The PDK used here is ASAP7 with modified .lib files: the timing, capacitance and power values were changed, while the .lef, .gds and wire RC files are unchanged. All results below are for the modified .lib, and differ from what the original PDK gives.

<file path="config.mk">
export PLATFORM = asap7
export DESIGN_NAME = led_blink_sequencer
export DESIGN_NICKNAME = d
export VERILOG_FILES = /design/src/rtl/led_blink_pkg.sv /design/src/rtl/bsg_counter_clear_up.sv /design/src/rtl/led_blink_sequencer.sv
export SDC_FILE = /design/constraint.sdc
export NUM_CORES = 1
export LEC_CHECK = 0
export BC_NLDM_LIB_FILES = /design/modified/asap7sc7p5t_AO_RVT_FF_nldm_211120.lib /design/modified/asap7sc7p5t_INVBUF_RVT_FF_nldm_220122.lib /design/modified/asap7sc7p5t_OA_RVT_FF_nldm_211120.lib /design/modified/asap7sc7p5t_SIMPLE_RVT_FF_nldm_211120.lib /design/modified/asap7sc7p5t_SEQ_RVT_FF_nldm_220123.lib
export BUFFER_PORTS_ARGS = -buffer_cell BUFx2_ASAP7_75t_R
export CORE_ASPECT_RATIO = 1.2
export CORE_MARGIN = 1
export CORE_UTILIZATION = 53
export CORNER = BC
export DETAILED_ROUTE_END_ITERATION = 10
export HOLD_SLACK_MARGIN = 6.0
export PLACE_DENSITY = 0.76
export REMOVE_ABC_BUFFERS = 1
export SYNTH_ARGS = -nofsm -noshare
export SYNTH_HDL_FRONTEND = slang
export SYNTH_SLANG_ARGS = --single-unit
</file>
<file path="constraint.sdc">
# times in ps, capacitances in fF
create_clock -name clk_i -period 210 [get_ports clk_i]
set_input_delay 0 -clock clk_i [delete_from_list [all_inputs] [get_ports clk_i]]
set_output_delay 0 -clock clk_i [all_outputs]
set_load 0.5 [all_outputs]
</file>
<file path="src/rtl/led_blink_pkg.sv">
// Shared definitions for the LED blink sequencer: FSM state encoding.
package led_blink_pkg;

    typedef enum logic [1:0] {
        IDLE = 2'd0,
        ON   = 2'd1,
        OFF  = 2'd2
    } state_e;

endpackage

</file>
<file path="src/rtl/bsg_counter_clear_up.sv">
// Up-counter with synchronous clear; clear and increment may coincide.
module bsg_counter_clear_up #(
    parameter int unsigned max_val_p   = 8,
    parameter int unsigned init_val_p  = 0,
    parameter int unsigned ptr_width_lp = $clog2(max_val_p + 1)
) (
    input  logic                    clk_i,
    input  logic                    reset_i,
    input  logic                    clear_i,
    input  logic                    up_i,
    output logic [ptr_width_lp-1:0] count_o
);

    logic [ptr_width_lp-1:0] count_n;

    always_comb begin
        count_n = clear_i ? '0 : count_o;
        if (up_i)
            count_n = count_n + ptr_width_lp'(1);
    end

    always_ff @(posedge clk_i or posedge reset_i) begin
        if (reset_i)
            count_o <= ptr_width_lp'(init_val_p);
        else
            count_o <= count_n;
    end

endmodule

</file>
<file path="src/rtl/led_blink_sequencer.sv">
// Turns event strobes into one visible blink each (fixed on/off time), queueing
// events that arrive mid-blink in a saturating pending counter.
module led_blink_sequencer
    import led_blink_pkg::*;
#(
    parameter int unsigned width_p         = 11,
    parameter int unsigned pending_width_p = 4
) (
    input  logic                       clk_i,
    input  logic                       reset_i,
    input  logic                       pulse_i,
    output logic                       led_o,
    output logic                       busy_o,
    output logic [pending_width_p-1:0] pending_o,
    output logic                       overflow_o
);

    localparam int unsigned phase_len_lp = 1 << width_p;
    localparam logic [width_p:0] terminal_lp = (width_p + 1)'(phase_len_lp - 1);

    state_e           state, state_n;
    logic             pulse_r;
    logic             event_w;
    logic [width_p:0] timer;
    logic             timer_clear, timer_up;
    logic             terminal;
    logic             starts_blink;
    logic             inc, dec;

    bsg_counter_clear_up #(
        .max_val_p (phase_len_lp),
        .init_val_p(0)
    ) phase_timer (
        .clk_i  (clk_i),
        .reset_i(reset_i),
        .clear_i(timer_clear),
        .up_i   (timer_up),
        .count_o(timer)
    );

    assign event_w  = pulse_i & ~pulse_r;
    assign terminal = (timer == terminal_lp);

    // A blink started by a fresh event consumes it; one started from the queue
    // decrements pending, and a coincident event re-increments it.
    always_comb begin
        state_n      = state;
        timer_clear  = 1'b0;
        timer_up     = 1'b0;
        starts_blink = 1'b0;
        dec          = 1'b0;
        unique case (state)
            IDLE: begin
                timer_clear = 1'b1;
                if (event_w) begin
                    state_n      = ON;
                    starts_blink = 1'b1;
                end
            end
            ON: begin
                if (terminal) begin
                    state_n     = OFF;
                    timer_clear = 1'b1;
                end else begin
                    timer_up = 1'b1;
                end
            end
            OFF: begin
                if (terminal) begin
                    timer_clear = 1'b1;
                    if (pending_o != '0) begin
                        state_n = ON;
                        dec     = 1'b1;
                    end else if (event_w) begin
                        state_n      = ON;
                        starts_blink = 1'b1;
                    end else begin
                        state_n = IDLE;
                    end
                end else begin
                    timer_up = 1'b1;
                end
            end
            default: begin
                state_n     = IDLE;
                timer_clear = 1'b1;
            end
        endcase
    end

    assign inc = event_w & ~starts_blink;

    always_ff @(posedge clk_i or posedge reset_i) begin
        if (reset_i) begin
            state      <= IDLE;
            led_o      <= 1'b0;
            pulse_r    <= 1'b0;
            pending_o  <= '0;
            overflow_o <= 1'b0;
        end else begin
            state   <= state_n;
            led_o   <= (state_n == ON);
            pulse_r <= pulse_i;
            if (inc && !dec) begin
                if (pending_o == '1)
                    overflow_o <= 1'b1;
                else
                    pending_o <= pending_o + pending_width_p'(1);
            end else if (dec && !inc) begin
                pending_o <= pending_o - pending_width_p'(1);
            end
        end
    end

    assign busy_o = (state != IDLE);

endmodule

</file>
<file path="asap7_excerpts/config.mk">
# From asap7/config.mk (excerpt)
# The design's config.mk overrides what is set with ?=.
export DONT_USE_CELLS          = *x1p*_ASAP7* *xp*_ASAP7*
export DONT_USE_CELLS          += SDF* ICG*
export IO_PLACER_H             ?= M4
export IO_PLACER_V             ?= M5
export PLACE_DENSITY ?= 0.60
export MIN_ROUTING_LAYER       ?= M2
export MIN_CLK_ROUTING_LAYER   ?= M4
export MAX_ROUTING_LAYER       ?= M7
</file>
<file path="asap7_excerpts/tech.lef">
# From asap7/lef/asap7_tech_1x_201209.lef (excerpt)
LAYER M1
  TYPE ROUTING ;
  DIRECTION VERTICAL ;
  PITCH 0.036 ;
  WIDTH 0.018 ;
END M1
LAYER M2
  TYPE ROUTING ;
  DIRECTION HORIZONTAL ;
  WIDTH 0.018 ;
  PITCH 0.045 0.036 ;
END M2
LAYER M3
  TYPE ROUTING ;
  DIRECTION VERTICAL ;
  PITCH 0.036 ;
  WIDTH 0.018 ;
END M3
LAYER M4
  TYPE ROUTING ;
  DIRECTION HORIZONTAL ;
  PITCH 0.048 ;
  WIDTH 0.024 ;
END M4
LAYER M5
  TYPE ROUTING ;
  DIRECTION VERTICAL ;
  PITCH 0.048 ;
  WIDTH 0.024 ;
END M5
LAYER M6
  TYPE ROUTING ;
  DIRECTION HORIZONTAL ;
  PITCH 0.064 ;
  WIDTH 0.032 ;
END M6
LAYER M7
  TYPE ROUTING ;
  DIRECTION VERTICAL ;
  PITCH 0.064 ;
  WIDTH 0.032 ;
  TYPE ROUTING ;
  DIRECTION VERTICAL ;
END M7
# From asap7/lef/asap7sc7p5t_28_R_1x_220121a.lef (excerpt)
SITE asap7sc7p5t
  CLASS CORE ;
  SIZE 0.054 BY 0.270 ;
END asap7sc7p5t
</file>
<file path="asap7_excerpts/setRC.tcl">
# From asap7/setRC.tcl (excerpt)
# Resistance in kohm and capacitance in fF, per um of wire. Final timing uses extracted values instead.
set_layer_rc -layer M2 -resistance 4.62311E-02 -capacitance 1.84542E-01
set_layer_rc -layer M3 -resistance 3.63251E-02 -capacitance 1.53955E-01
set_layer_rc -layer M4 -resistance 2.03083E-02 -capacitance 1.89434E-01
set_layer_rc -layer M5 -resistance 1.93005E-02 -capacitance 1.71593E-01
set_layer_rc -layer M6 -resistance 1.18619E-02 -capacitance 1.76146E-01
set_layer_rc -layer M7 -resistance 1.25311E-02 -capacitance 1.47030E-01
set_wire_rc -signal -resistance 3.23151E-02 -capacitance 1.73323E-01
set_wire_rc -clock -resistance 5.13971E-02 -capacitance 1.44549E-01
</file>
<file path="asap7_excerpts/modified/cells.lib">
/* Modified .lib (not the original ASAP7 values) */
/* Excerpt of the modified library that the flow read. Cells: for some kinds of gate, the type with
   the most total area after synthesis of the first run. Some cells of the worst setup path after
   synthesis of the first run are included. Some of that path's arcs have their delay table, with
   only the index points near the path's slews and loads. Further tables are examples, with their
   first few index points only. All files have the units and conditions of the first. Other cells,
   attributes and tables are omitted. */
/* /design/modified/asap7sc7p5t_AO_RVT_FF_nldm_211120.lib (modified) */
library (asap7sc7p5t_AO_RVT_FF_nldm_211120) {
  delay_model : table_lookup;
  capacitive_load_unit (1,ff);
  leakage_power_unit : "1pW";
  time_unit : "1ps";
  voltage_unit : "1V";
  nom_voltage : 0.77;
  lu_table_template (delay_template_7x7_x1) {
    variable_1 : input_net_transition;
    variable_2 : total_output_net_capacitance;
  }
  cell (AO21x1_ASAP7_75t_R) {
    area : 0.08748;
    leakage_power () {
      value : 98.4181;
    }
    pin (Y) {
      direction : output;
      function : "(A1 * A2) + (B)";
      max_capacitance : 46.08;
      timing () {
        related_pin : "A1";
        timing_sense : positive_unate;
        timing_type : combinational;
        cell_rise (delay_template_7x7_x1) {
          index_1 ("5, 10");
          index_2 ("0.72, 1.44");
          values ( \
            "10.8288, 12.8265", \
            "11.5999, 13.6008" \
          );
        }
      }
    }
    pin (A1) {
      direction : input;
      capacitance : 0.576607;
    }
    pin (A2) {
      direction : input;
      capacitance : 0.589781;
    }
    pin (B) {
      direction : input;
      capacitance : 0.590051;
    }
  }
}
/* /design/modified/asap7sc7p5t_INVBUF_RVT_FF_nldm_220122.lib (modified) */
library (asap7sc7p5t_INVBUF_RVT_FF_nldm_211120) {
  lu_table_template (delay_template_7x7_x1) {
    variable_1 : input_net_transition;
    variable_2 : total_output_net_capacitance;
  }
  cell (BUFx6f_ASAP7_75t_R) {
    area : 0.1458;
    leakage_power () {
      value : 347.037;
    }
    pin (Y) {
      direction : output;
      function : "A";
      max_capacitance : 184.32;
      timing () {
        related_pin : "A";
        timing_sense : positive_unate;
        timing_type : combinational;
        cell_rise (delay_template_7x7_x1) {
          index_1 ("5, 10");
          index_2 ("2.88, 5.76, 11.52");
          values ( \
            "12.7447, 14.6813, 18.03", \
            "14.5409, 16.4676, 19.7873" \
          );
        }
      }
    }
    pin (A) {
      direction : input;
      capacitance : 1.19984;
    }
  }
  cell (INVx1_ASAP7_75t_R) {
    area : 0.04374;
    leakage_power () {
      value : 52.1859;
    }
    pin (Y) {
      direction : output;
      function : "!A";
      max_capacitance : 46.08;
      timing () {
        related_pin : "A";
        timing_sense : negative_unate;
        timing_type : combinational;
        cell_rise (delay_template_7x7_x1) {
          index_1 ("5, 10, 20");
          index_2 ("0.72, 1.44");
          values ( \
            "7.51617, 10.3741", \
            "9.65508, 12.8077", \
            "12.6821, 16.8697" \
          );
        }
      }
    }
    pin (A) {
      direction : input;
      capacitance : 0.567484;
    }
  }
}
/* /design/modified/asap7sc7p5t_OA_RVT_FF_nldm_211120.lib (modified) */
library (asap7sc7p5t_OA_RVT_FF_nldm_211120) {
  lu_table_template (delay_template_7x7_x1) {
    variable_1 : input_net_transition;
    variable_2 : total_output_net_capacitance;
  }
  cell (OA21x2_ASAP7_75t_R) {
    area : 0.10206;
    leakage_power () {
      value : 197.716;
    }
    pin (Y) {
      direction : output;
      function : "(A1 * B) + (A2 * B)";
      max_capacitance : 92.16;
      timing () {
        related_pin : "A1";
        timing_sense : positive_unate;
        timing_type : combinational;
        cell_rise (delay_template_7x7_x1) {
          index_1 ("5, 10, 20");
          index_2 ("1.44, 2.88");
          values ( \
            "15.1489, 17.6", \
            "16.5644, 19.0161", \
            "19.2783, 21.7047" \
          );
        }
      }
    }
    pin (A1) {
      direction : input;
      capacitance : 0.537971;
    }
    pin (A2) {
      direction : input;
      capacitance : 0.564186;
    }
    pin (B) {
      direction : input;
      capacitance : 0.553599;
    }
  }
}
/* /design/modified/asap7sc7p5t_SIMPLE_RVT_FF_nldm_211120.lib (modified) */
library (asap7sc7p5t_SIMPLE_RVT_FF_nldm_250407) {
  lu_table_template (delay_template_7x7) {
    variable_1 : input_net_transition;
    variable_2 : total_output_net_capacitance;
  }
  power_lut_template (power_template_7x7) {
    variable_1 : input_transition_time;
    variable_2 : total_output_net_capacitance;
  }
  cell (AND2x2_ASAP7_75t_R) {
    area : 0.08748;
    pin (Y) {
      direction : output;
      function : "(A * B)";
      max_capacitance : 92.16;
      timing () {
        related_pin : "B";
        timing_sense : positive_unate;
        timing_type : combinational;
        cell_rise (delay_template_7x7) {
          index_1 ("10, 20");
          index_2 ("1.44, 2.88");
          values ( \
            "14.5667, 16.8422", \
            "16.9933, 19.2676" \
          );
        }
      }
    }
    pin (A) {
      direction : input;
      capacitance : 0.62208;
    }
    pin (B) {
      direction : input;
      capacitance : 0.634712;
    }
  }
  cell (AND3x1_ASAP7_75t_R) {
    area : 0.08748;
    cell_leakage_power : 74.1546;
    leakage_power () {
      value : 74.1546;
    }
    pin (Y) {
      direction : output;
      function : "(A * B * C)";
      max_capacitance : 46.08;
      internal_power () {
        related_pin : "C";
        rise_power (power_template_7x7) {
          index_1 ("5, 10, 20");
          index_2 ("0.72, 1.44");
          values ( \
            "0.438171, 0.45007", \
            "0.425251, 0.437022", \
            "0.413263, 0.420964" \
          );
        }
      }
    }
    pin (A) {
      direction : input;
      capacitance : 0.718654;
    }
    pin (B) {
      direction : input;
      capacitance : 0.673692;
    }
    pin (C) {
      direction : input;
      capacitance : 0.709959;
    }
  }
  cell (NAND2x1_ASAP7_75t_R) {
    area : 0.08748;
    cell_leakage_power : 131.441;
    leakage_power () {
      value : 131.441;
    }
    pin (Y) {
      direction : output;
      function : "(!A) + (!B)";
      max_capacitance : 46.08;
      timing () {
        related_pin : "A";
        timing_sense : negative_unate;
        timing_type : combinational;
        cell_rise (delay_template_7x7) {
          index_1 ("5, 10, 20");
          index_2 ("0.72, 1.44");
          values ( \
            "8.37534, 10.5378", \
            "10.1455, 12.3209", \
            "13.2778, 15.8662" \
          );
        }
      }
      internal_power () {
        related_pin : "B";
        rise_power (power_template_7x7) {
          index_1 ("5, 10, 20");
          index_2 ("0.72, 1.44");
          values ( \
            "0.269352, 0.294488", \
            "0.245665, 0.267473", \
            "0.237291, 0.250337" \
          );
        }
      }
    }
    pin (A) {
      direction : input;
      capacitance : 1.06819;
    }
    pin (B) {
      direction : input;
      capacitance : 1.06974;
    }
  }
  cell (NOR3x2_ASAP7_75t_R) {
    area : 0.2916;
    cell_leakage_power : 170.673;
    leakage_power () {
      value : 170.673;
    }
    pin (Y) {
      direction : output;
      function : "(!A * !B * !C)";
      max_capacitance : 92.16;
      timing () {
        related_pin : "A";
        timing_sense : negative_unate;
        timing_type : combinational;
        cell_rise (delay_template_7x7) {
          index_1 ("5, 10");
          index_2 ("1.44, 2.88, 5.76");
          values ( \
            "6.22554, 8.108, 11.7026", \
            "7.47067, 9.36174, 12.9728" \
          );
        }
      }
    }
    pin (A) {
      direction : input;
      capacitance : 3.1035;
    }
    pin (B) {
      direction : input;
      capacitance : 3.03392;
    }
    pin (C) {
      direction : input;
      capacitance : 2.81611;
    }
  }
  cell (OR2x6_ASAP7_75t_R) {
    area : 0.17496;
    pin (Y) {
      direction : output;
      function : "(A) + (B)";
      max_capacitance : 184.32;
      timing () {
        related_pin : "B";
        timing_sense : positive_unate;
        timing_type : combinational;
        cell_fall (delay_template_7x7) {
          index_1 ("10, 20, 40, 80");
          index_2 ("2.88, 5.76");
          values ( \
            "17.6258, 19.4423", \
            "19.7179, 21.5302", \
            "23.1661, 25.0304", \
            "28.2052, 30.1576" \
          );
        }
      }
    }
    pin (A) {
      direction : input;
      capacitance : 0.990534;
    }
    pin (B) {
      direction : input;
      capacitance : 0.986307;
    }
  }
  cell (OR3x1_ASAP7_75t_R) {
    area : 0.08748;
    cell_leakage_power : 149.254;
    leakage_power () {
      value : 149.254;
    }
    pin (Y) {
      direction : output;
      function : "(A) + (B) + (C)";
      max_capacitance : 46.08;
    }
    pin (A) {
      direction : input;
      capacitance : 0.581789;
    }
    pin (B) {
      direction : input;
      capacitance : 0.545736;
    }
    pin (C) {
      direction : input;
      capacitance : 0.575179;
    }
  }
  cell (OR5x1_ASAP7_75t_R) {
    area : 0.11664;
    pin (Y) {
      direction : output;
      function : "(A) + (B) + (C) + (D) + (E)";
      max_capacitance : 46.08;
      timing () {
        related_pin : "B";
        timing_sense : positive_unate;
        timing_type : combinational;
        cell_fall (delay_template_7x7) {
          index_1 ("5, 10");
          index_2 ("1.44, 2.88");
          values ( \
            "27.7185, 32.3485", \
            "28.5711, 33.2097" \
          );
        }
      }
    }
    pin (A) {
      direction : input;
      capacitance : 0.504933;
    }
    pin (B) {
      direction : input;
      capacitance : 0.465005;
    }
    pin (C) {
      direction : input;
      capacitance : 0.463222;
    }
    pin (D) {
      direction : input;
      capacitance : 0.463583;
    }
    pin (E) {
      direction : input;
      capacitance : 0.499868;
    }
  }
  cell (OR5x2_ASAP7_75t_R) {
    area : 0.13122;
    pin (Y) {
      direction : output;
      function : "(A) + (B) + (C) + (D) + (E)";
      max_capacitance : 92.16;
      timing () {
        related_pin : "A";
        timing_sense : positive_unate;
        timing_type : combinational;
        cell_fall (delay_template_7x7) {
          index_1 ("10, 20, 40");
          index_2 ("2.88, 5.76");
          values ( \
            "33.0805, 38.2409", \
            "35.2656, 40.4237", \
            "40.1275, 45.2724" \
          );
        }
      }
    }
    pin (A) {
      direction : input;
      capacitance : 0.504864;
    }
    pin (B) {
      direction : input;
      capacitance : 0.465063;
    }
    pin (C) {
      direction : input;
      capacitance : 0.463293;
    }
    pin (D) {
      direction : input;
      capacitance : 0.463183;
    }
    pin (E) {
      direction : input;
      capacitance : 0.500539;
    }
  }
  cell (TIEHIx1_ASAP7_75t_R) {
    area : 0.04374;
    cell_leakage_power : 0.838901;
    leakage_power () {
      value : 0.838901;
    }
    pin (H) {
      direction : output;
      function : "1";
    }
  }
  cell (XOR2x2_ASAP7_75t_R) {
    area : 0.16038;
    cell_leakage_power : 187.687;
    leakage_power () {
      value : 187.687;
    }
    pin (Y) {
      direction : output;
      function : "(A * !B) + (!A * B)";
      max_capacitance : 92.16;
      timing () {
        related_pin : "B";
        timing_sense : non_unate;
        timing_type : combinational;
        cell_rise (delay_template_7x7) {
          index_1 ("10, 20");
          index_2 ("1.44, 2.88");
          values ( \
            "39.8656, 43.9879", \
            "44.5131, 48.6318" \
          );
        }
      }
    }
    pin (A) {
      direction : input;
      capacitance : 0.946035;
    }
    pin (B) {
      direction : input;
      capacitance : 1.02765;
    }
  }
}
/* /design/modified/asap7sc7p5t_SEQ_RVT_FF_nldm_220123.lib (modified) */
library (asap7sc7p5t_SEQ_RVT_FF_nldm_220123) {
  lu_table_template (delay_template_7x7) {
    variable_1 : input_net_transition;
    variable_2 : total_output_net_capacitance;
  }
  power_lut_template (passive_power_template_7x1) {
    variable_1 : input_transition_time;
  }
  cell (DFFASRHQNx1_ASAP7_75t_R) {
    area : 0.37908;
    leakage_power () {
      value : 255.499;
    }
    pin (QN) {
      direction : output;
      function : "IQN";
      max_capacitance : 46.08;
      timing () {
        related_pin : "CLK";
        timing_sense : non_unate;
        timing_type : rising_edge;
        cell_fall (delay_template_7x7) {
          index_1 ("5, 10");
          index_2 ("2.88, 5.76, 11.52");
          values ( \
            "57.5106, 69.3596, 88.4686", \
            "59.4022, 71.2476, 90.3559" \
          );
        }
      }
    }
    pin (CLK) {
      direction : input;
      capacitance : 0.412585;
      internal_power () {
        when : "(!D * !RESETN * !SETN * !QN)";
        rise_power (passive_power_template_7x1) {
          index_1 ("5, 10, 20");
          values ( \
            "0.304395, 0.299991, 0.295725" \
          );
        }
      }
    }
    pin (D) {
      direction : input;
      capacitance : 0.511212;
    }
    pin (RESETN) {
      direction : input;
      capacitance : 0.658385;
    }
    pin (SETN) {
      direction : input;
      capacitance : 0.954857;
    }
    ff (IQN,IQNN) {
      clear : "!SETN";
      clocked_on : "CLK";
      next_state : "!D";
      preset : "!RESETN";
    }
  }
}
</file>
(results with the modified .lib)
# == Yosys cells after proc, flatten, opt, wreduce, memory -nomap -nowiden ==
# Index checks and enable logic that the tools add are counted.
# classes
n_addsub,3
mul,0
div_mod_pow,0
n_lt_le_gt_ge,0
eq_ne,6
n_shift,0
mux,22
n_bitwise,4
reduce_logical,11
# op_table
op,count
two-way mux 12 bit,2
"adder 12 x 1 -> 12 bit, second input constant",1
"== test 12 x 11 -> 1 bit, second input constant",1
two-way mux 1 bit,12
two-way mux 4 bit,3
two-way mux 2 bit,3
case mux 2 bit (3 select lines),1
"adder 4 x 1 -> 4 bit, second input constant",1
"== test 2 x 1 -> 1 bit, second input constant",2
"== test 4 bit, second input constant",1
AND reduction 2 bit,2
nonzero test 2 bit,2
nonzero test 4 bit,1
"subtractor 4 x 1 -> 4 bit, second input constant",1
AND 1 bit,2
"== test 2 bit, second input constant",1
logical AND 1 bit,2
logical NOT 1 bit,2
logical NOT 2 bit,1
"!= test 2 bit, second input constant",1
NOT 1 bit,2
case mux 1 bit (2 select lines),1
OR reduction 2 bit,1
# totals
regBits,21
latchBits,0
ram_bits,0
rom_bits,0
in_bits,3
out_inout_bits,7
wordCells,52
mem_count,0

# == Depth between registers and ports, before layout ==
# Gate-level depths: netlist of the first run.
# depth
depth_word,12
ltp_mapped,7
ltp_nobuf,5

# == Cells and area by module ==
# A second synthesis of the first run with hierarchy kept.
# unflattened
hier_cells,134
area_unflattened_um2,18.225
# modules_own_cells
module,n_inst,cells_each,area_each_um2
bsg_counter_clear_up,1,72,10.002
led_blink_sequencer,1,62,8.223

# == Least setup slack after synthesis of the first run ==
# Ideal clock, no wire load.
# synth_timing
path_type,reg-to-reg
from,reg phase_timer.count_o[0]
to,reg phase_timer.count_o[10]
arrival_ps,207.7
path_slack_ps,-15.6
path_stages_with_launch,6
period_less_slack_ps,225.6
path_cell_list,DFFASRHQNx1 OR5x2 OR2x6 OR5x1 XOR2x2 AND2x2
# synth_between
elab_chain_cells,6
# synth_rtl
element,line,rtl
start: declaration,bsg_counter_clear_up.sv:11,output logic [ptr_width_lp-1:0] count_o
start signal: assignment,bsg_counter_clear_up.sv:24,count_o <= ptr_width_lp'(init_val_p);
start signal: assignment,bsg_counter_clear_up.sv:26,count_o <= count_n;
== test 12 x 11 -> 1 bit,led_blink_sequencer.sv:42,assign terminal = (timer == terminal_lp);
two-way mux 1 bit,"led_blink_sequencer.sv:61, led_blink_sequencer.sv:69",
two-way mux 1 bit,n/a,
two-way mux 12 bit,bsg_counter_clear_up.sv:17,count_n = clear_i ? '0 : count_o;
adder 12 x 1 -> 12 bit,bsg_counter_clear_up.sv:19,count_n = count_n + ptr_width_lp'(1);
two-way mux 12 bit (*),bsg_counter_clear_up.sv:18,if (up_i)
via phase_timer.count_n[10],bsg_counter_clear_up.sv:14,logic [ptr_width_lp-1:0] count_n;
# Mark *: on every way through the listed nets, which the timed path passes. The rest lies on a longest branch.
# A chain may end at the register's enable or synchronous reset.

# == Worst setup path in the final report of the first run ==
# layout_timing
from,reg phase_timer.count_o[3]
to,reg pending_o[1]
# layout_between
elab_chain_cells,9
# layout_rtl
element,line,rtl
== test 12 x 11 -> 1 bit (*),led_blink_sequencer.sv:42,
two-way mux 1 bit,led_blink_sequencer.sv:69,if (terminal) begin
case mux 1 bit (2 select lines),led_blink_sequencer.sv:52,unique case (state)
NOT 1 bit,led_blink_sequencer.sv:91,assign inc = event_w & ~starts_blink;
AND 1 bit,led_blink_sequencer.sv:91,
logical NOT 1 bit,led_blink_sequencer.sv:109,end else if (dec && !inc) begin
logical AND 1 bit,led_blink_sequencer.sv:109,
nonzero test 2 bit (no line),n/a,
AND reduction 2 bit (no line),n/a,
end signal: assignment,led_blink_sequencer.sv:108,pending_o <= pending_o + pending_width_p'(1);
end signal: assignment,led_blink_sequencer.sv:110,pending_o <= pending_o - pending_width_p'(1);
end: declaration,led_blink_sequencer.sv:14,"output logic [pending_width_p-1:0] pending_o,"
# Every way passes the cells marked *; elsewhere a longest branch is shown, timed or not.

# == Use of the excerpt's cells after synthesis of the first run ==
# synth_cells_by_type
lib_cell,count,total_area_um2
DFFASRHQNx1,20,7.582
NAND2x1,13,1.137
AND3x1,10,0.875
OR3x1,7,0.612
AND2x2,6,0.525
XOR2x2,3,0.481
BUFx6f,3,0.437
OA21x2,4,0.408
AO21x1,4,0.350
INVx1,8,0.350
OR5x1,3,0.350
NOR3x2,1,0.292
OR2x6,1,0.175
OR5x2,1,0.131
TIEHIx1,1,0.044
other types (24),33,4.141
total,118,17.890

# == Cell delays on the worst setup path before layout of the first run ==
# Ideal clock, no wire load.
# synth_launch
path_type,reg-to-reg
launch_clk_at_ps,0.0
# synth_path_arcs
lib_cell,arc,edges,in_slew_ps,load_fF,arc_delay_ps
DFFASRHQNx1,CLK -> QN,rise -> fall,0.0,3.81,59.5
OR5x2,A -> Y,fall -> fall,38.5,5.73,44.8
OR2x6,B -> Y,fall -> fall,23.1,4.15,21.0
OR5x1,B -> Y,fall -> fall,9.3,1.68,29.2
XOR2x2,B -> Y,fall -> rise,15.0,0.63,39.9
AND2x2,B -> Y,rise -> rise,10.6,0.51,13.2
# synth_path_end
arrival_ps,207.7
required_ps,192.1
path_slack_ps,-15.6

(results with the modified .lib)
==> results of run 1 <==
[worst paths after layout]
kind	from	end
worst max register to register	phase_timer.count_o[3]	pending_o[1]
worst min register to register	overflow_o	overflow_o
worst min-delay path	reset_i	phase_timer.count_o[11]
worst max-delay path	phase_timer.count_o[3]	pending_o[1]
min in group clk_i	pulse_i	pulse_r
max in group asynchronous	reset_i	state[1]
[cell usage in the layout (no fill, tap or decap), drive strengths merged, types with 2 or more instances in the layout]
| cell type | instances |
|---|---|
| BUF | 39 |
| AO21 | 4 |
| AND3 | 10 |
| XNOR2 | 2 |
| OR2 | 4 |
| OA211 | 3 |
| OAI21 | 2 |
| NOR2 | 2 |
| OA21 | 4 |
| OR3 | 9 |
| TIEHI | 20 |
| AND4 | 4 |
| DFFASRHQN | 20 |
| AND2 | 6 |
| NAND2 | 14 |
| OR5 | 4 |
| INV | 12 |
| XOR2 | 3 |
[power by group]
part	total, mW	switching [mW]	internal, mW
clock	0.0862	0.0405	0.0456
combinational	0.252	0.0961	0.156
sequential	0.184	0.0265	0.157
total	0.522	0.163	0.359
[sequential cells by signal, summed over array words and instances (netlist names)]
register,count
state,2
pulse_r,1
overflow_o,1
phase_timer.count_o,12
pending_o,4
[critical path: stages, from the launching register on]
cell	delay, ps
DFFASRHQNx1	56
OR5x2	39
BUFx3	21
NOR2x2	8
AND5x2	24
XNOR2x1	25
OA211x2	20
[cells by family after synthesis]
kind of cell,Yosys count
AO/OA/AOI/OAI,18
flip-flops,20
AND/OR/NAND/NOR,56
buffers and inverters,18
XOR/XNOR,5
other,1
[per-stage QoR]
| step | setup TNS [ps] | area (sq um) | worst slack, ps | util | hold slack (ps) |
|---|---|---|---|---|---|
| 5_1_grt | -6.22 | 22.7 | -2.85 | 0.698 | 8.56 |
| 3_5_place_dp | 0 | 21.7 | 3.84 | 0.667 | 3.98 |
| 4_1_cts | 0 | 22.5 | 0.324 | 0.691 | 7.26 |
| 6_report | -0.0142 | 22.7 | -0.0142 | 0.698 | 3.77 |
| 3_3_place_gp | 0 | 21.7 | 7.33 | 0.667 | 3.66 |
| 2_1_floorplan | -23.1 | 18.1 | -15.6 | - | -12.3 |
[per-layer routing]
| layer | global-route usage | vias up | wire, um |
|---|---|---|---|
| M7 | 0 | - | 0 |
| M6 | 0 | 0 | 0 |
| M5 | 0.0197 | 0 | 8 |
| M4 | 0.0155 | 10 | 17 |
| M3 | 0.161 | 46 | 190 |
| M2 | 0.137 | 704 | 109 |
| M1 | - | 488 | - |
[final cells by class]
| class | instances | area [sq um] | area share |
|---|---|---|---|
| tie | 20 | 0.875 | 0.0385 |
| sequential | 20 | 7.58 | 0.334 |
| timing repair buffer | 35 | 2.86 | 0.126 |
| clock buffer | 4 | 0.394 | 0.0173 |
| tap | 46 | 1.34 | 0.0591 |
| multi-input combinational | 79 | 9.01 | 0.397 |
| inverter | 12 | 0.642 | 0.0283 |
[Yosys cell counts (2+ instances only)]
cell type / number / area share
OAI21x1: 2 / 0.013
NAND2x1: 13 / 0.064
BUFx6f: 3 / 0.024
OA211x2: 3 / 0.020
AND2x2: 6 / 0.029
OA21x2: 4 / 0.023
AND3x1: 10 / 0.049
OR3x2: 2 / 0.011
INVx1: 8 / 0.020
BUFx2: 2 / 0.0081
INVx2: 2 / 0.0065
AO21x1: 4 / 0.020
OR3x1: 7 / 0.034
XOR2x2: 3 / 0.027
DFFASRHQNx1: 20 / 0.42
OR2x4: 2 / 0.013
OR5x1: 3 / 0.020
AND4x2: 3 / 0.020
[repair_timing]
action / 4_1_cts / 5_1_grt
setup endpoints to repair: 0 / 8
setup buffers: 0 / 2
hold buffers: 5 / 0
hold endpoints to repair: 22 / 0
gates resized for setup: 0 / 1
==> summary.txt, run 1 <==
CP Capture Type - register
Peak supply drop - 13.6 mV
Share of cells above drive strength 1 - 0.459
Clock buffer depth - 2
Yosys cell types - 39
Diode count - 0
First DRT Iteration DRCs - 24
RSZ-0062 raised after global routing - yes
Yosys warning total - 1
DRT antenna net count - 0
Largest family of logic cells by synthesized area - simple AND/OR/NAND/NOR gates
Worst-Margin Slew - 150 ps
Total power draw - 0.522 mW
Worst skew pair latency - 39 ps
Pwr dens - 23000 mW/mm^2
XOR/XNOR share of the synthesized area - 0.0456
Status - finished with violations
Vias in the first global route - 1214
Clock-pin slew on the worst setup and hold paths - 28 ps
Endpoints failing setup - 1
Failing checks - negative setup slack
First drt pass iteration count - 3
Setup crit start kind - register
DRC Markers - 0
Register area share after synthesis - 0.424
Die Span X - 7.30 um
Synth Instances - 118
Fin Clk Skew - 3.91 ps
Via density - 5.78
LEAKAGE - 20.1 nW
CTS tree - built
HP Class - in -> async
GR Util All Layers - 0.0693
Via count - 1248
Final Hold Fails - 0
Relative slew slack - 0.532
Final wirelength - 324 um
Inst Count DP - 205
CTS buffer count - 3
Register bit total from synthesis - 20
Max-cap violations - 0
Slew Limit Fails - 0
Initial Util - 0.550
# IOs - 10
Period utilisation layout - 1.00
Final HPWL DP - 245 um
RePlAce Congestion - 0.474
Die Y - 8.36 um
Ys async rst share - 1.00
Mapped cell area - 17.9 sq um
Final cell count without fillers - 216
R2R setup slack - -0.01 ps
Clock sink count - 20
CTS root buffer - BUFx2
GRT overflow - 0
Largest net degree at the start of global routing - 21
Register-to-Register Path Depth - 6
Layout overhead on the synthesized area - 26.9%
Fmax - 4760 MHz
Critical Path RT - 234 ps
Fill cell count - 176
Setup Crit Path Kind - reg -> reg
Avg Cell Area, Syn - 0.152 sq um
Compound-Gate Fraction of Synth Area - 0.128
DR WL/cell - 1.50 um
Crit Path Max Fanout - 3
Adder-Cell Fraction of Synth Area - 0
Setup slack after layout - -0.0142 ps
Port Buffers - 9
Nets - 174
Ys flop type - DFFASRHQNx1
Crit path time final - 210 ps
Row count - 23
WP data arrival - 234 ps
Die ar. - 61.1 sq um
Core ar. - 32.5 sq um
Htree depth - 1
Global-route wire length before repair - 539 um
Area share of and/or/nand/nor cells after synthesis - 0.327
Power figures use the tool's default switching activity.
==> run 2: changes to the inputs <==
--- a/config.mk
+++ b/config.mk
@@ -9,11 +9,11 @@
 export BUFFER_PORTS_ARGS = -buffer_cell BUFx2_ASAP7_75t_R
 export CORE_ASPECT_RATIO = 1.2
 export CORE_MARGIN = 1
-export CORE_UTILIZATION = 53
+export CORE_UTILIZATION = 60
 export CORNER = BC
 export DETAILED_ROUTE_END_ITERATION = 10
 export HOLD_SLACK_MARGIN = 6.0
-export PLACE_DENSITY = 0.76
+export PLACE_DENSITY = 0.81
 export REMOVE_ABC_BUFFERS = 1
 export SYNTH_ARGS = -nofsm -noshare
 export SYNTH_HDL_FRONTEND = slang
==> constraint.sdc (replaced) <==
# times in ps, capacitances in fF
create_clock -name clk_i -period 243 [get_ports clk_i]
set_input_delay 0 -clock clk_i [delete_from_list [all_inputs] [get_ports clk_i]]
set_output_delay 0 -clock clk_i [all_outputs]
set_load 0.5 [all_outputs]
(results with the modified .lib)
==> run 2 against run 1 <==
Critical endpoint is now phase_timer.count_o[10]. Register-to-register slack improved by 15 ps. Largest cell class unchanged. Critical path depth decreased by 1. The flow now finishes without violations. Sequential share of layout area rose by 1.8 points. Clock power is 17% lower. Routed wire length down 8.3%. Worst hold slack gained 14 ps. Die area shrank 8.7%. Setup slack improved by 15 ps.
==> summary.txt, run 2 (synthesized netlist as in run 1, its figures left out) <==
Largest registers - phase_timer.count_o: 12 flops, pending_o: 4 flops, state: 2 flops (unchanged)
Seq pwr share - 0.398 (was 0.352)
Via count - 1155 (was 1248)
Core ar. - 27.9 sq um (was 32.5 sq um)
Die ar. - 55.7 sq um (was 61.1 sq um)
Fmax - 4390 MHz (was 4760 MHz)
Layout overhead on the synthesized area - 20.5% (was 26.9%)
Final Hold Fails - 0 (unchanged)
Fill cell count - 146 (was 176)
Comb power frac - 0.427 (was 0.483)
Pwr dens - 19000 mW/mm^2 (was 23000 mW/mm^2)
Via density - 5.75 (was 5.78)
Clock buffer depth - 2 (unchanged)
Largest register FFs - 12 (unchanged)
Clock-pin slew on the worst setup and hold paths - 24 ps (was 28 ps)
DRC Markers - 0 (unchanged)
Peak supply drop - 8.39 mV (was 13.6 mV)
Crit path buf inv count - 0 (was 1)
Post-route cell area - 21.5 sq um (was 22.7 sq um)
Routed wl M3 - 172 um (was 190 um)
# IOs - 10 (unchanged)
Diode count - 0 (unchanged)
Htree depth - 1 (unchanged)
Sw Pwr - 0.130 mW (was 0.163 mW)
Cells along the critical path - OR5x2, OR2x6, OR5x1, XOR2x2, AND2x2 (was OR5x2, BUFx3, NOR2x2, AND5x2, XNOR2x1, OA211x2)
GR Util All Layers - 0.0696 (was 0.0693)
CTS root buffer - BUFx2 (unchanged)
Largest reg by FF count - phase_timer.count_o (unchanged)
Total power draw - 0.409 mW (was 0.522 mW)
Vias in the first global route - 1150 (was 1214)
Setup TNS - 0 ps (was -0.0142 ps)
DR WL/cell - 1.48 um (was 1.50 um)
LEAKAGE - 18.5 nW (was 20.1 nW)
Most frequent cells in the layout - DFFASRHQNx1 (20), TIEHIx1 (20), BUFx2 (18), NAND2x1 (13), AND3x1 (10) (was BUFx3 (21), DFFASRHQNx1 (20), TIEHIx1 (20), BUFx2 (17), NAND2x1 (12))
Slowest stage cell, crit path - DFFASRHQNx1 (unchanged)
DRT antenna net count - 0 (unchanged)
WP data arrival - 252 ps (was 234 ps)
Crit path time final - 228 ps (was 210 ps)
CP top delay family - simple AND/OR/NAND/NOR gates (unchanged)
CP Capture Type - register (unchanged)
Largest net degree at the start of global routing - 21 (unchanged)
Row count - 21 (was 23)
Worst skew pair latency - 37 ps (was 39 ps)
Post-CTS Resized - 0 (unchanged)
Setup Crit Path Kind - reg -> reg (unchanged)
RePlAce Congestion - 0.490 (was 0.474)
GRT overflow - 0 (unchanged)
CTS tree - built (unchanged)
Port Buffers - 9 (unchanged)
Die Y - 7.98 um (was 8.36 um)
Final wirelength - 297 um (was 324 um)
Die Span X - 6.98 um (was 7.30 um)
Int Power - 0.279 mW (was 0.359 mW)
HP Class - in -> reg (was in -> async)
Critical Path RT - 268 ps (was 234 ps)
Placed cell areas - 20.7 sq um (was 21.7 sq um)
CTS buffer count - 3 (unchanged)
Crit Path Max Fanout - 6 (was 3)
Period utilisation layout - 0.937 (was 1.00)
First DRT Iteration DRCs - 22 (was 24)
Switch share - 0.318 (was 0.312)
Worst-Margin Slew - 147 ps (was 150 ps)
Worst path max stage delay - 61 ps (was 56 ps)
Status - completed (was finished with violations)
Initial Util - 0.642 (was 0.550)
M2 wire length - 95 um (was 109 um)
Clock share of power - 0.175 (was 0.165)
Setup crit start kind - register (unchanged)
First drt pass iteration count - 2 (was 3)
Relative slew slack - 0.542 (was 0.532)
Nets - 163 (was 174)
Share of cells above drive strength 1 - 0.415 (was 0.459)
Slew Limit Fails - 0 (unchanged)
Fin Clk Skew - 2.52 ps (was 3.91 ps)
Max-cap violations - 0 (unchanged)
Endpoints failing setup - 0 (was 1)
RSZ-0062 raised after global routing - no (was yes)
M4 wire len - 18 um (was 17 um)
Clock sink count - 20 (unchanged)
Final HPWL DP - 229 um (was 245 um)
Global-route wire length before repair - 504 um (was 539 um)
## run 2: changes by cell type in the layout (fill, tap and decap cells not counted)
cell,change
NAND2x2,-1
NAND2x1,+1
BUFx2,+1
BUFx3,-12
## run 2: final timing paths
kind | startpoint | endpoint | slack [ps] | cells past startpoint
worst max-delay path | phase_timer.count_o[3] | phase_timer.count_o[10] | 15 | 5
worst min-delay path | pulse_i | pulse_r | 18 | 5
worst max register to register | phase_timer.count_o[3] | phase_timer.count_o[10] | 15 | 5
worst min register to register | overflow_o | overflow_o | 46 | 1
max in group asynchronous | reset_i | phase_timer.count_o[6] | 198 | 4
min in group asynchronous | reset_i | pending_o[1] | 19 | 4
## run 2: per-layer routing
metal,global-route usage,part of all wire,vias up
M5,0.0262,0.034,0
M2,0.132,0.32,634
M4,0.0178,0.061,9
M3,0.160,0.58,47
M7,0,0,-
M1,-,-,465
M6,0,0,0
## run 2: through the flow
step | util | setup WS, ps | hold WS, ps | cells
floorplan | - | 17.4 | -12.3 | 131
global placement | 0.744 | 22.0 | 3.77 | 191
detailed placement | 0.744 | 17.6 | 4.09 | 191
CTS | 0.773 | 16.0 | 15.5 | 201
global route | 0.773 | 11.8 | 17.1 | 201
finish | 0.773 | 15.4 | 18.0 | 201
## run 2: layout make-up
cell class	instances	area (sq um)	share of cell area
multi-input cells	79	8.95	0.415
flip-flops and latches	20	7.58	0.352
repair buffers	24	1.88	0.0873
well taps	42	1.22	0.0568
tie cells	20	0.875	0.0406
inverters	12	0.642	0.0298
clock buffers	4	0.394	0.0183
## run 2: tightest hold or removal path, stage by stage
cell	delay [ps]
BUFx2	12
BUFx2	14
BUFx2	14
BUFx2	17
BUFx2	16
## run 2: what timing repair did
action,4_1_cts,5_1_grt
hold buffers,6,0
hold endpoints to repair,22,0
setup buffers,0,0
## run 2: power by group through the flow
stage	Clock (mW)	Sequential [mW]	Combinational, mW
after floorplan	0	0.176	0.120
after global placement	0	0.164	0.168
after detailed placement	0	0.166	0.170
after CTS	0.0728	0.163	0.174
after global routing	0.0756	0.164	0.181
final	0.0715	0.163	0.174
==> run 3: changes to the inputs <==
--- a/config.mk
+++ b/config.mk
@@ -7,11 +7,12 @@
 export LEC_CHECK = 0
 export BC_NLDM_LIB_FILES = /design/modified/asap7sc7p5t_AO_RVT_FF_nldm_211120.lib /design/modified/asap7sc7p5t_INVBUF_RVT_FF_nldm_220122.lib /design/modified/asap7sc7p5t_OA_RVT_FF_nldm_211120.lib /design/modified/asap7sc7p5t_SIMPLE_RVT_FF_nldm_211120.lib /design/modified/asap7sc7p5t_SEQ_RVT_FF_nldm_220123.lib
 export BUFFER_PORTS_ARGS = -buffer_cell BUFx2_ASAP7_75t_R
-export CORE_ASPECT_RATIO = 1.2
+export CORE_ASPECT_RATIO = 0.75
 export CORE_MARGIN = 1
 export CORE_UTILIZATION = 60
 export CORNER = BC
 export DETAILED_ROUTE_END_ITERATION = 10
+export GPL_ROUTABILITY_DRIVEN = 0
 export HOLD_SLACK_MARGIN = 6.0
 export PLACE_DENSITY = 0.81
 export REMOVE_ABC_BUFFERS = 1
(results with the modified .lib)
==> run 3 against run 2 <==
Flip-flop and latch count unchanged. Maximum frequency fell by 0.67%. Setup slack lost 1.5 ps. Largest cell class unchanged. Sequential power about the same. Combinational power about the same. Register-to-register slack lost 2 ps. Clock-buffer cell count is the same. Global-route usage rose by 0.25 points. Highest routed layer unchanged.
==> summary.txt, run 3 (synthesized netlist as in run 1, its figures left out) <==
Share of cells above drive strength 1 - 0.408 (was 0.415)
Clock sink count - 20 (unchanged)
Largest net degree at the start of global routing - 21 (unchanged)
DRC Markers - 0 (unchanged)
Die ar. - 55.9 sq um (was 55.7 sq um)
Setup crit start kind - register (unchanged)
Routed wl M3 - 147 um (was 172 um)
Post-CTS Resized - 0 (unchanged)
WP data arrival - 252 ps (about the same)
Htree depth - 1 (unchanged)
Diode count - 0 (unchanged)
Fmax - 4360 MHz (was 4390 MHz)
CP Capture Type - register (unchanged)
CTS tree - built (unchanged)
First drt pass iteration count - 2 (unchanged)
HP Class - in -> async (was in -> reg)
Final cell count without fillers - 191 (was 201)
Setup Crit Path Kind - reg -> reg (unchanged)
M2 wire length - 110 um (was 95 um)
# IOs - 10 (unchanged)
CTS buffer count - 3 (unchanged)
Die Y - 6.73 um (was 7.98 um)
CTS root buffer - BUFx2 (unchanged)
Setup TNS - 0 ps (unchanged)
Fin Clk Skew - 2.80 ps (was 2.52 ps)
Post-CTS setup repair buffer count - 0 (unchanged)
Critical Path RT - 266 ps (was 268 ps)
Slew Limit Fails - 0 (unchanged)
Max-cap violations - 0 (unchanged)
Initial Util - 0.622 (was 0.642)
Fill cell count - 136 (was 146)
Clock-pin slew on the worst setup and hold paths - 25 ps (was 24 ps)
Global-route wire length before repair - 494 um (was 504 um)
Status - completed (unchanged)
Peak supply drop - 4.91 mV (was 8.39 mV)
Core ar. - 28.8 sq um (was 27.9 sq um)
Largest reg by FF count - phase_timer.count_o (unchanged)
Period utilisation layout - 0.943 (was 0.937)
Most frequent cells in the layout - DFFASRHQNx1 (20), TIEHIx1 (20), BUFx2 (17), NAND2x1 (13), AND3x1 (10) (was DFFASRHQNx1 (20), TIEHIx1 (20), BUFx2 (18), NAND2x1 (13), AND3x1 (10))
Inst Count DP - 182 (was 191)
Final Hold Fails - 0 (unchanged)
Largest registers - phase_timer.count_o: 12 flops, pending_o: 4 flops, state: 2 flops (unchanged)
Final wirelength - 299 um (was 297 um)
Crit Path Max Fanout - 6 (unchanged)
GRT overflow - 0 (unchanged)
Nets - 161 (was 163)
Port Buffers - 9 (unchanged)
GR Util All Layers - 0.0721 (was 0.0696)
DR WL/cell - 1.57 um (was 1.48 um)
RSZ-0062 raised after global routing - no (unchanged)
Pwr dens - 19300 mW/mm^2 (was 19000 mW/mm^2)
Layout overhead on the synthesized area - 18.3% (was 20.5%)
Endpoints failing setup - 0 (unchanged)
Worst-Margin Slew - 145 ps (was 147 ps)
Via count - 1238 (was 1155)
Vias in the first global route - 1076 (was 1150)
M4 wire len - 37 um (was 18 um)
Largest register FFs - 12 (unchanged)
Final HPWL DP - 229 um (about the same)
Hold Buf Count CTS - 5 (was 6)
First DRT Iteration DRCs - 26 (was 22)
Die Span X - 8.31 um (was 6.98 um)
LEAKAGE - 18.2 nW (was 18.5 nW)
Worst skew pair latency - 38 ps (was 37 ps)
Via density - 6.48 (was 5.75)
Clock buffer depth - 2 (unchanged)
Row count - 17 (was 21)
Crit path time final - 229 ps (was 228 ps)
Relative slew slack - 0.547 (was 0.542)
DRT antenna net count - 0 (unchanged)
==> run 3: cell types whose count changed in the layout (fill, tap and decap cells not counted), sizes merged <==
cell  change
BUF       -2
==> run 3: where the power goes <==
group / total [mW] / switching, mW / internal (mW)
logic: 0.173 / 0.0704 / 0.103
clock network: 0.0723 / 0.0329 / 0.0394
registers: 0.163 / 0.0268 / 0.136
total: 0.408 / 0.130 / 0.278
==> run 3: layout make-up <==
type	instances	area [sq um]	area share
sequential	20	7.58	0.358
tie	20	0.875	0.0414
multi-input combinational	79	8.95	0.423
inverter	12	0.642	0.0303
clock buffer	4	0.394	0.0186
tap	34	0.991	0.0469
timing repair buffer	22	1.72	0.0813
==> run 3: metal layers <==
metal / GRT usage / share of wire / vias up
M7: 0 / 0 / -
M3: 0.140 / 0.49 / 95
M4: 0.0264 / 0.12 / 9
M5: 0.0174 / 0.017 / 0
M1: - / - / 460
M2: 0.170 / 0.37 / 674
M6: 0 / 0 / 0
==> run 3: worst paths after layout <==
check / from / cells past startpoint / to / slack [ps]
max: phase_timer.count_o[2] / 5 / phase_timer.count_o[10] / 14
min: reset_i / 3 / phase_timer.count_o[9] / 4
max reg2reg: phase_timer.count_o[2] / 5 / phase_timer.count_o[10] / 14
min reg2reg: overflow_o / 1 / overflow_o / 46
max in group asynchronous: reset_i / 3 / pulse_r / 214
min in group clk_i: pulse_i / 5 / pulse_r / 16
==> run 3: worst max-delay path, stage by stage (launching register included) <==
cell and delay (ps):
DFFASRHQNx1 62, OR5x2 46, OR2x6 22, OR5x1 30, XOR2x2 41, AND2x2 13
==> run 3: per-stage QoR <==
| stage | power, mW | setup slack (ps) | instance area (sq um) | utilization | hold slack, ps |
|---|---|---|---|---|---|
| final | 0.408 | 13.9 | 21.2 | 0.736 | 3.89 |
| after detailed placement | 0.336 | 18.9 | 20.4 | 0.709 | 4.06 |
| after CTS | 0.408 | 13.6 | 21.2 | 0.736 | 6.97 |
| after global routing | 0.418 | 10.1 | 21.2 | 0.736 | 6.85 |
| after global placement | 0.333 | 21.5 | 20.4 | 0.709 | 3.94 |
| after floorplan | 0.296 | 17.4 | 18.1 | - | -12.3 |
